### config.mk
export PLATFORM = asap7
export DESIGN_NAME = pong_game_ctrl
export DESIGN_NICKNAME = d
export VERILOG_FILES = /design/src/rtl/pong_game_ctrl.sv
export SDC_FILE = /design/constraint.sdc
export NUM_CORES = 1
export LEC_CHECK = 0
export CAP_MARGIN = 15
export CORE_UTILIZATION = 40
export CORNER = BC
export CTS_CLUSTER_SIZE = 8
export DETAILED_ROUTE_END_ITERATION = 6
export DONT_BUFFER_PORTS = 1
export SETUP_SLACK_MARGIN = 5.0
export SYNTH_ARGS = -nofsm -noshare
export SYNTH_HDL_FRONTEND = slang
export SYNTH_SLANG_ARGS = --single-unit
### constraint.sdc
# times in ps, capacitances in fF
create_clock -name clk -period 610 [get_ports clk]
set_clock_uncertainty 10 [all_clocks]
set_input_delay 122 -clock clk [delete_from_list [all_inputs] [get_ports clk]]
set_output_delay 122 -clock clk [all_outputs]
set_load 5 [all_outputs]
### src/rtl/pong_game_ctrl.sv
// pong_game_ctrl: game-flow FSM (IDLE/SERVE/PLAY/OVER) with serve timer and binary+BCD scoring.
// Optional paddle-hit rally counter is built only when RALLY_CNT_EN is defined.
module pong_game_ctrl #(
  parameter int WIN_SCORE          = 7,
  parameter int SERVE_DELAY_FRAMES = 120
) (
  input  logic       clk,
  input  logic       reset,
  input  logic [9:0] pix_x,
  input  logic [9:0] pix_y,
  input  logic       start_btn,
  input  logic       l_win,
  input  logic       r_win,
  input  logic       hit,
  output logic       gra_still,
  output logic [7:0] l_score_bcd,
  output logic [7:0] r_score_bcd,
  output logic       game_over,
  output logic       winner,
  output logic [1:0] state,
  output logic [7:0] rally_cnt
);

  typedef enum logic [1:0] {
    IDLE  = 2'b00,
    SERVE = 2'b01,
    PLAY  = 2'b10,
    OVER  = 2'b11
  } state_t;

  localparam logic [6:0] WIN_B     = 7'(WIN_SCORE);
  localparam logic [9:0] DELAY_B   = 10'(SERVE_DELAY_FRAMES);
  localparam logic [6:0] SCORE_MAX = 7'd99;

  state_t     state_q;
  logic [9:0] timer_q;
  logic [6:0] l_bin_q, r_bin_q;
  logic [7:0] l_bcd_q, r_bcd_q;
  logic       winner_q;
  logic [2:0] btn_sync_q;

  logic       frame_tick;
  logic       start_pulse;
  logic [6:0] l_bin_d, r_bin_d;
  logic [7:0] l_bcd_d, r_bcd_d;

  function automatic logic [6:0] bin_inc(input logic [6:0] b);
    return (b >= SCORE_MAX) ? SCORE_MAX : b + 7'd1;
  endfunction

  // Two-digit BCD increment, sticking at 99 to match the binary counter.
  function automatic logic [7:0] bcd_inc(input logic [7:0] b);
    if (b == 8'h99) return b;
    if (b[3:0] == 4'd9) return {b[7:4] + 4'd1, 4'd0};
    return {b[7:4], b[3:0] + 4'd1};
  endfunction

  assign frame_tick  = (pix_y == 10'd481) && (pix_x == 10'd0);
  assign start_pulse = btn_sync_q[1] & ~btn_sync_q[2];

  assign l_bin_d = bin_inc(l_bin_q);
  assign r_bin_d = bin_inc(r_bin_q);
  assign l_bcd_d = bcd_inc(l_bcd_q);
  assign r_bcd_d = bcd_inc(r_bcd_q);

  assign gra_still   = (state_q != PLAY);
  assign game_over   = (state_q == OVER);
  assign state       = state_q;
  assign winner      = winner_q;
  assign l_score_bcd = l_bcd_q;
  assign r_score_bcd = r_bcd_q;

  // Bits [1:0] synchronise the raw button; bit [2] is the edge-detect history.
  always_ff @(posedge clk or posedge reset) begin
    if (reset) btn_sync_q <= 3'b000;
    else       btn_sync_q <= {btn_sync_q[1:0], start_btn};
  end

  always_ff @(posedge clk or posedge reset) begin
    if (reset) begin
      state_q  <= IDLE;
      timer_q  <= '0;
      l_bin_q  <= '0;
      r_bin_q  <= '0;
      l_bcd_q  <= '0;
      r_bcd_q  <= '0;
      winner_q <= 1'b0;
    end else begin
      case (state_q)
        IDLE, OVER: begin
          if (start_pulse) begin
            l_bin_q  <= '0;
            r_bin_q  <= '0;
            l_bcd_q  <= '0;
            r_bcd_q  <= '0;
            winner_q <= 1'b0;
            timer_q  <= DELAY_B;
            state_q  <= SERVE;
          end
        end
        SERVE: begin
          if (frame_tick) begin
            timer_q <= timer_q - 10'd1;
            if (timer_q == 10'd1) state_q <= PLAY;
          end
        end
        PLAY: begin
          // Left has priority when both borders report in the same cycle.
          if (l_win) begin
            l_bin_q <= l_bin_d;
            l_bcd_q <= l_bcd_d;
            if (l_bin_d == WIN_B) begin
              winner_q <= 1'b0;
              state_q  <= OVER;
            end else begin
              timer_q <= DELAY_B;
              state_q <= SERVE;
            end
          end else if (r_win) begin
            r_bin_q <= r_bin_d;
            r_bcd_q <= r_bcd_d;
            if (r_bin_d == WIN_B) begin
              winner_q <= 1'b1;
              state_q  <= OVER;
            end else begin
              timer_q <= DELAY_B;
              state_q <= SERVE;
            end
          end
        end
        default: state_q <= IDLE;
      endcase
    end
  end

`ifdef RALLY_CNT_EN
  logic       hit_q;
  logic [7:0] rally_q;
  logic       to_serve;

  // Mirrors every FSM branch that lands in SERVE so the count clears on that same edge.
  assign to_serve = (((state_q == IDLE) || (state_q == OVER)) && start_pulse) ||
                    ((state_q == PLAY) &&
                     ((l_win && (l_bin_d != WIN_B)) || (!l_win && r_win && (r_bin_d != WIN_B))));

  always_ff @(posedge clk or posedge reset) begin
    if (reset) begin
      hit_q   <= 1'b0;
      rally_q <= '0;
    end else begin
      hit_q <= hit;
      if (to_serve)
        rally_q <= '0;
      else if ((state_q == PLAY) && hit && !hit_q && (rally_q != 8'hFF))
        rally_q <= rally_q + 8'd1;
    end
  end

  assign rally_cnt = rally_q;
`else
  logic unused_hit;
  assign unused_hit = hit;
  assign rally_cnt  = 8'd0;
`endif

endmodule

==> results of run 1 <==
sequential cells by signal, summed over array words and instances (netlist names):
register	cells
l_score_bcd	8
btn_sync_q	3
l_bin_q	7
timer_q	10
r_score_bcd	8
winner	1
r_bin_q	7
state	2
layout make-up:
type	instances	area (um2)	area share (%)
clock buffer	6	0.598	1.30
clock inverter	2	0.175	0.380
inverter	50	2.22	4.81
multi-input combinational	205	21.0	45.6
sequential	46	17.4	37.9
tap	74	2.16	4.69
tie	54	2.36	5.13
timing repair buffer	1	0.0875	0.190
Yosys cell counts:
cell type,n
INVx1,48
DFFASRHQNx1,46
AO21x1,27
NOR2x1,19
OR3x1,18
AND3x1,14
NAND2x1,14
OAI21x1,14
BUFx2,13
OR4x1,12
AND2x2,11
AND4x1,11
AO32x1,9
OA21x2,9
OA211x2,8
OR2x2,8
AO221x1,5
AOI21x1,5
AND5x1,3
BUFx6f,3
XNOR2x2,3
AO22x1,2
INVx2,2
NOR3x1,2
OR5x1,2
XOR2x2,2
AOI22x1,1
BUFx3,1
NAND3x1,1
NOR2x2,1
OA31x2,1
OR2x6,1
OR4x2,1
TIEHIx1,1
TIELOx1,1
XNOR2x1,1
power by group through the flow:
stage | Clock, mW | Combinational [mW] | Sequential, mW
final | 0.0664 | 0.174 | 0.154
after global routing | 0.0704 | 0.183 | 0.157
after CTS | 0.0668 | 0.174 | 0.154
after detailed placement | 0 | 0.174 | 0.157
after global placement | 0 | 0.173 | 0.157
after floorplan | 0 | 0.174 | 0.146
how the worst max path moves through the flow:
stage / depth (start not counted) / slack [ps] / to
after global routing: 3 / 221 / gra_still
after floorplan: 7 / 321 / r_score_bcd[5]
after global placement: 3 / 283 / gra_still
after detailed placement: 3 / 282 / gra_still
after CTS: 3 / 231 / gra_still
final: 3 / 235 / gra_still
stage by stage:
stage / instances / hold WS (ps) / setup WS, ps / util [%] / total power [mW]
final: 438 / 22.0 / 235 / 45.2 / 0.394
after global routing: 438 / 24.4 / 221 / 45.2 / 0.410
after CTS: 438 / 22.4 / 231 / 45.2 / 0.395
after detailed placement: 430 / 21.7 / 282 / 44.4 / 0.331
after global placement: 430 / 21.3 / 283 / 44.4 / 0.330
after floorplan: 372 / 20.8 / 321 / - / 0.320
cell families (layout without fill, tap and decap cells):
| group | Yosys count | count (layout) | synth area share [%] |
|---|---|---|---|
| simple gates | 118 | 118 | 26.5 |
| compound gates | 81 | 81 | 20.9 |
| buf+inv | 67 | 59 | 8.74 |
| flops | 46 | 46 | 41.3 |
| xor+xnor | 6 | 6 | 2.31 |
| other cells | 2 | 54 | 0.207 |
per-layer routing:
metal / part of all wire, % / track usage, % / up-vias
M1: - / - / 1139
M2: 38 / 15.1 / 1683
M3: 47 / 13.3 / 180
M4: 12 / 3.46 / 25
M5: 2.9 / 1.81 / 0
M6: 0 / 0 / 0
M7: 0 / 0 / -
placed cells by master (no fill, tap or decap), types with 3 or more instances in the layout:
cell	n
AND2x2	11
AND3x1	14
AND4x1	11
AND5x1	3
AO21x1	27
AO221x1	5
AO32x1	9
AOI21x1	5
BUFx2	5
DFFASRHQNx1	46
INVx1	48
NAND2x1	14
NOR2x1	19
OA211x2	8
OA21x2	9
OAI21x1	14
OR2x2	8
OR3x1	18
OR4x1	12
TIEHIx1	46
TIELOx1	8
XNOR2x2	3
==> results.tsv, run 1 <==
metric	value	unit
status	completed	
wl_m4	94	um
start_kind	flop	
clkPwrFrac	16.8	%
maxSlewHeadroom	56.7	%
place_hpwl	584	um
cp-end-kind	output pin	
wl_m3	388	um
r2r_start	state[1]	
path_max_fanout	14	
io_pins	55	
cts_tree	done	
synth_area_leader_cell	DFFASRHQNx1	
syn2layout_area_growth	9.05	%
cp.required	478	ps
max_freq	2670	MHz
drive_gt1_share	15.4	%
switching_power	180	uW
worstMarginPinSlew	138	ps
cts_max_level	2	
cts_resized	0	
vdd_drop_max	2.69	mV
synth-seq-cells	46	
synth-seq-area-share	41.3	%
wl_m2	310	um
drt_iter0_markers	52	
postRouteWirelength	817	um
power_report.internal_total	214	uW
gr-usage-all-layers	6.86	%
hp-class	flop to flop	
grt_max_degree	47	
numCtsBuffers	5	
p_leak	21.2	nW
initial_utilization	41.4	%
setup_viol	0	
routed_via_density	6.91	
finalMaxSlewViolations	0	
worstSetupPathType	flop to output pin	
r2r-end	l_score_bcd[4]	
nFillCells	546	
synth.yosys.warnings	1	
hold_violations	0	
first_global_vias	2869	
reg2reg_slack	299	ps
grt_pass1_wl	1350	um
cts_buffer_depth	2	
syn_area	42.2	um2
period_minus_slack	375	ps
ys_top_cells_by_area	DFFASRHQNx1 41%, AO21x1 5.6%, INVx1 5.0%	
die_x	12.3	um
whs_path_depth	1	
first_pass_iters	3	
clock-root-buffer	BUFx2	
cpPeakStageDelay	80	ps
rsz0062_at_grt	false	
p_comb_share	44.0	%
vias	3027	
cts_hold_buffers	0	
finalCritPeriodShare	61.4	%
drc	0	
synth_cells	320	
path_cells	INVx1, AND2x2, INVx2	
p_sw_share	45.6	%
cts_num_sinks	46	
powerDensity	8560	mW/mm2
post_drt_wl_per_cell	1.87	um
critical_path.top_delay_family	flip-flops	
io_buffers	0	
cts_setup_buffers	0	
synth.distinct_cells	36	
die_area	151	um2
num-nets-final	389	
final_antenna_net_count	0	
min_to	btn_sync_q[1]	
tns	0	ps
maxCapViolCount	0	
startpoint	state[1]	
syn_area_per_cell	0.132	um2
grt_overflow	0	
die_h	12.3	um
crit_arrival	243	ps
r2r_cells	6	
placed_cell_area	45.3	um2
seqPwrFrac	39.1	%
num_rows	37	
cpMaxStageDelayCell	DFFASRHQNx1	
final_area	46.0	um2
path_clk_slew	33	ps
clk-insertion-delay-late	44	ps
synth_top_cell_area_share	41.3	%
fp.coreArea	102	um2
cp_num_buf_inv	2	
antenna_cells	0	
min-delay-start	btn_sync_q[0]	
globalplace.congestion	0.541	
Note: power is estimated with default switching activity, not from simulation.
==> run 2, diff against run 1 <==
clock period = 365 ps   (was 610 ps; I/O delays follow)
==> run 2 against run 1 <==
  * Cell area decreased by 0.16%
  * Core utilization down 0.072 points
  * Sequential share of layout area grew 0.060 points
  * Sequential power up 64%
  * Clock power up 43%
  * Register-to-register slack lost 230 ps
  * Combinational power rose by 72%
  * Global-route usage decreased by 0.096 points
==> results.tsv, run 2 (synthesis gave the netlist of run 1 again) <==
metric	value	unit	change
status	completed		
r2r_start	state[0]		
antenna_cells	0		unchanged
die_area	151	um2	unchanged
placed_cell_area	45.4	um2	+0.19%
place_hpwl	588	um	+0.81%
crit_arrival	220	ps	-22 ps
num_rows	37		unchanged
cts_hold_buffers	0		unchanged
cts_resized	0		unchanged
io_buffers	0		unchanged
power_report.internal_total	350	uW	+64%
p_leak	21.1	nW	-0.28%
path_clk_slew	31	ps	-2 ps
fin_util	45.1	%	-0.072 points
grt_pass1_wl	1330	um	-1.9%
r2r-end	r_score_bcd[5]		
io_pins	55		unchanged
cts_setup_buffers	0		unchanged
nFillCells	551		+0.92%
postRouteWirelength	826	um	+1.1%
post_drt_wl_per_cell	1.89	um	+1.1%
dp_cells	431		+0.23%
finalMaxSlewViolations	0		unchanged
r2r_cells	6		unchanged
cp.required	282	ps	-196 ps
worstMarginPinSlew	110	ps	-28.9 ps
drt_iter0_markers	66		+27%
final_antenna_net_count	0		unchanged
final_cell_mix	48 x INVx1, 46 x DFFASRHQNx1, 46 x TIEHIx1, 27 x AO21x1, 19 x NOR2x1		
fp.coreArea	102	um2	unchanged
reg2reg_slack	65	ps	-234 ps
hold_violations	0		unchanged
setup_viol	0		unchanged
first_pass_iters	4		+1
cts_buffer_depth	2		unchanged
finalNonFillerCells	438		unchanged
min-delay-start	start_btn		
seqPwrFrac	39.0	%	about the same
initial_utilization	41.4	%	unchanged
grt_overflow	0		unchanged
path_max_fanout	13		-1
pre_cts_slack	70.8	ps	-212 ps
cts_tree	done		
maxSlewHeadroom	65.8	%	+9.0 points
whs_path_depth	0		-1
syn2layout_area_growth	8.87	%	
max_freq	3300	MHz	
period_minus_slack	303	ps	
cts_max_level	2		unchanged
gr-usage-all-layers	6.76	%	-0.096 points
holdWs	6.91	ps	-15.1 ps
tns	0	ps	unchanged
worstSetupPathType	flop to output pin		
first_global_vias	2803		-2.3%
vdd_drop_max	3.39	mV	+26%
vias	3049		+0.73%
final_common_cell	INVx1		
grt_max_degree	47		unchanged
largest_reg_flops	10		unchanged
clk-insertion-delay-late	42	ps	-2 ps
p_sw_share	45.7	%	+0.052 points
cp-end-kind	output pin		
finalCritPeriodShare	83.1	%	
worst_slack	61.8	ps	-174 ps
maxCapViolCount	0		unchanged
num-nets-final	390		+0.26%
clock-root-buffer	BUFx2		
routed_via_density	6.96		+0.73%
p_comb_share	46.3	%	+2.3 points
globalplace.congestion	0.536		-0.91%
drive_gt1_share	15.4	%	unchanged
die_h	12.3	um	unchanged
switching_power	295	uW	+64%
largest-register	timer_q		
start_kind	flop		
clkPwrFrac	14.7	%	-2.1 points
min_to	btn_sync_q[0]		
cts_num_sinks	46		unchanged
powerDensity	14000	mW/mm2	+64%
final_area	46.0	um2	-0.16%
fin_total_pwr	645	uW	+64%
hp-class	input port to flop		
rsz0062_at_grt	false		
die_x	12.3	um	unchanged
drc	0		unchanged
numCtsBuffers	5		unchanged
-- run 2: worst max path at each step --
stage	endpoint	from	depth (start not counted)
floorplan	r_score_bcd[5]	r_win	7
global placement	l_score_bcd[4]	state[0]	6
detailed placement	l_score_bcd[4]	state[0]	6
CTS	gra_still	state[1]	4
global route	gra_still	state[1]	4
finish	gra_still	state[1]	4
-- run 2: final cells by class --
cell class | count | area [um2] | share of cell area [%]
clock buffer | 6 | 0.539 | 1.17
timing repair buffer | 2 | 0.175 | 0.381
tap | 74 | 2.16 | 4.69
sequential | 46 | 17.4 | 37.9
multi-input combinational | 205 | 21.0 | 45.7
inverter | 50 | 2.22 | 4.82
clock inverter | 1 | 0.0729 | 0.159
tie | 54 | 2.36 | 5.14
-- run 2: power groups by stage --
stage,Sequential [mW],Clock (mW),Combinational (mW)
after detailed placement,0.256,0,0.299
final,0.252,0.0949,0.299
after CTS,0.252,0.0974,0.300
after global routing,0.256,0.103,0.314
after global placement,0.256,0,0.297
after floorplan,0.243,0,0.292
-- run 2: metal layers --
metal,track usage [%],wire length [um],share of wire (%),up-vias
M6,0,0,0,0
M7,0,0,0,-
M3,13.2,390,47,171
M5,1.62,22,2.7,0
M1,-,-,-,1141
M2,15.2,321,39,1712
M4,3.19,91,11,25
-- run 2: worst max-delay path, cell delays in order (launching register included) --
cell,delay [ps]
DFFASRHQNx1,49
BUFx3,26
INVx1,35
AND2x2,38
INVx2,25
==> run 3, diff against run 2 <==
clock period = 270 ps   (was 365 ps; I/O delays follow)
==> run 3 against run 2 <==
  * Flip-flop and latch count stayed put
  * Cell area is 2.8% higher
  * Combinational power is 46% higher
  * Wire length is 1.9% higher
  * Setup slack worse by 42 ps
  * Power is 41% higher
  * Global-route usage is 0.18 points higher
  * Critical endpoint is now l_score_bcd[4]
  * Largest cell class unchanged
  * Largest power group unchanged
  * Non-clock buffer count is 14 higher
  * Sequential share of layout area is 1.0 points lower
  * Highest routed layer unchanged
==> results.tsv, run 3 (synthesis gave the netlist of run 1 again) <==
metric	value	unit	change
placed_cell_area	46.1	um2	+1.7%
first_global_vias	2886		+3.0%
fp.coreArea	102	um2	unchanged
io_buffers	0		unchanged
maxSlewHeadroom	61.4	%	-4.4 points
whs_path_depth	2		+2
fin_total_pwr	912	uW	+41%
final_common_cell	INVx1		
postRouteWirelength	842	um	+1.9%
worstSetupPathType	flop to flop		
fin_util	46.4	%	+1.3 points
status	completed		
globalplace.congestion	0.538		+0.45%
start_kind	flop		
final_area	47.3	um2	+2.8%
num-nets-final	404		+3.6%
post_drt_wl_per_cell	1.86	um	-1.4%
path_max_fanout	9		-4
hold_violations	0		unchanged
die_x	12.3	um	unchanged
final_antenna_net_count	0		unchanged
grt_overflow	0		unchanged
powerDensity	19300	mW/mm2	+37%
cp.required	292	ps	+10 ps
die_h	12.3	um	unchanged
cts_resized	0		unchanged
setup_viol	0		unchanged
initial_utilization	41.4	%	unchanged
final_cell_mix	48 x INVx1, 46 x DFFASRHQNx1, 46 x TIEHIx1, 27 x AO21x1, 19 x NOR2x1		
tns	0	ps	unchanged
vdd_drop_max	5.70	mV	+68%
finalCritPeriodShare	92.6	%	
crit_arrival	272	ps	+51 ps
largest-register	timer_q		
period_minus_slack	250	ps	
cts_tree	done		
grt_max_degree	47		unchanged
path_clk_slew	34	ps	+2 ps
syn2layout_area_growth	11.9	%	
antenna_cells	0		unchanged
drt_iter0_markers	72		+9.1%
grt_pass1_wl	1360	um	+2.9%
routed_via_density	6.86		-1.5%
io_pins	55		unchanged
num_rows	37		unchanged
worstMarginPinSlew	124	ps	+14.1 ps
cp-end-kind	flop		
p_leak	22.4	nW	+6.0%
max_freq	4000	MHz	
maxCapViolCount	0		unchanged
clock-root-buffer	BUFx2		
vias	3106		+1.9%
clk-insertion-delay-late	43	ps	+2 ps
largest_reg_flops	10		unchanged
numCtsBuffers	5		unchanged
die_area	151	um2	unchanged
rsz0062_at_grt	false		
hp-class	input port to flop		
place_hpwl	606	um	+3.0%
drc	0		unchanged
cts_max_level	2		unchanged
finalMaxSlewViolations	0		unchanged
cts_buffer_depth	2		unchanged
drive_gt1_share	18.7	%	+3.3 points
cts_num_sinks	46		unchanged
first_pass_iters	4		unchanged
r2r_cells	6		unchanged
gr-usage-all-layers	6.94	%	+0.18 points
==> run 3: cell types whose count changed in the layout (fill, tap and decap cells not counted) <==
cell,change
INVx5,+1
INVx3,-1
BUFx3,+11
INVx4,+1
BUFx2,+3
==> run 3: path summary, 6_finish.rpt <==
path / from / endpoint / slack (ps)
worst min register to register: btn_sync_q[0] / btn_sync_q[1] / 22
worst min-delay path: start_btn / btn_sync_q[0] / 8
min in group asynchronous: reset / l_bin_q[2] / 14
worst max-delay path: state[0] / l_score_bcd[4] / 20
max in group asynchronous: reset / r_bin_q[3] / 201
worst max register to register: state[0] / l_score_bcd[4] / 20
==> run 3: final cells by class <==
| class | count | area, um2 |
|---|---|---|
| fillers | 533 | 54.7 |
| multi-input cells | 205 | 21.0 |
| flip-flops and latches | 46 | 17.4 |
| tie cells | 54 | 2.36 |
| inverters | 50 | 2.22 |
| well taps | 74 | 2.16 |
| repair buffers | 16 | 1.36 |
| clock buffers | 6 | 0.539 |
| clock inverters | 2 | 0.190 |
==> run 3: power breakdown <==
part	switching (mW)	leakage, nW	internal (mW)	total (mW)
combinational	0.248	16.9	0.188	0.436
sequential	0.0710	4.98	0.264	0.335
clock	0.0932	0.516	0.0481	0.141
==> run 3: stage by stage <==
step	setup WS, ps	hold slack, ps	instances
3_5_place_dp	17.6	21.2	440
4_1_cts	12.1	6.58	451
5_1_grt	10.5	4.47	453
2_1_floorplan	37.5	20.8	372
3_3_place_gp	17.4	21.1	440
6_report	19.9	7.95	453
==> run 3: timing repair <==
item                                    CTS  global route
hold endpoints to repair                  2             0
endpoints found under the setup margin    0             1
hold buffers                              3             0
setup buffers                             0             2
==> run 3: per-layer routing <==
layer  GRT usage, %  share of wire, %  wire length (um)
M7                0                 0                 0
M6                0                 0                 0
M5             1.68               2.6                22
M4             3.24                11                90
M3             13.9                49               410
M2             15.2                38               319
==> run 3: critical path: stages (launching register included) <==
cell and delay [ps]:
DFFASRHQNx1 57, XOR2x2 27, OR3x1 29, AND2x2 26, OR3x1 44, XNOR2x2 29
AND2x2 14
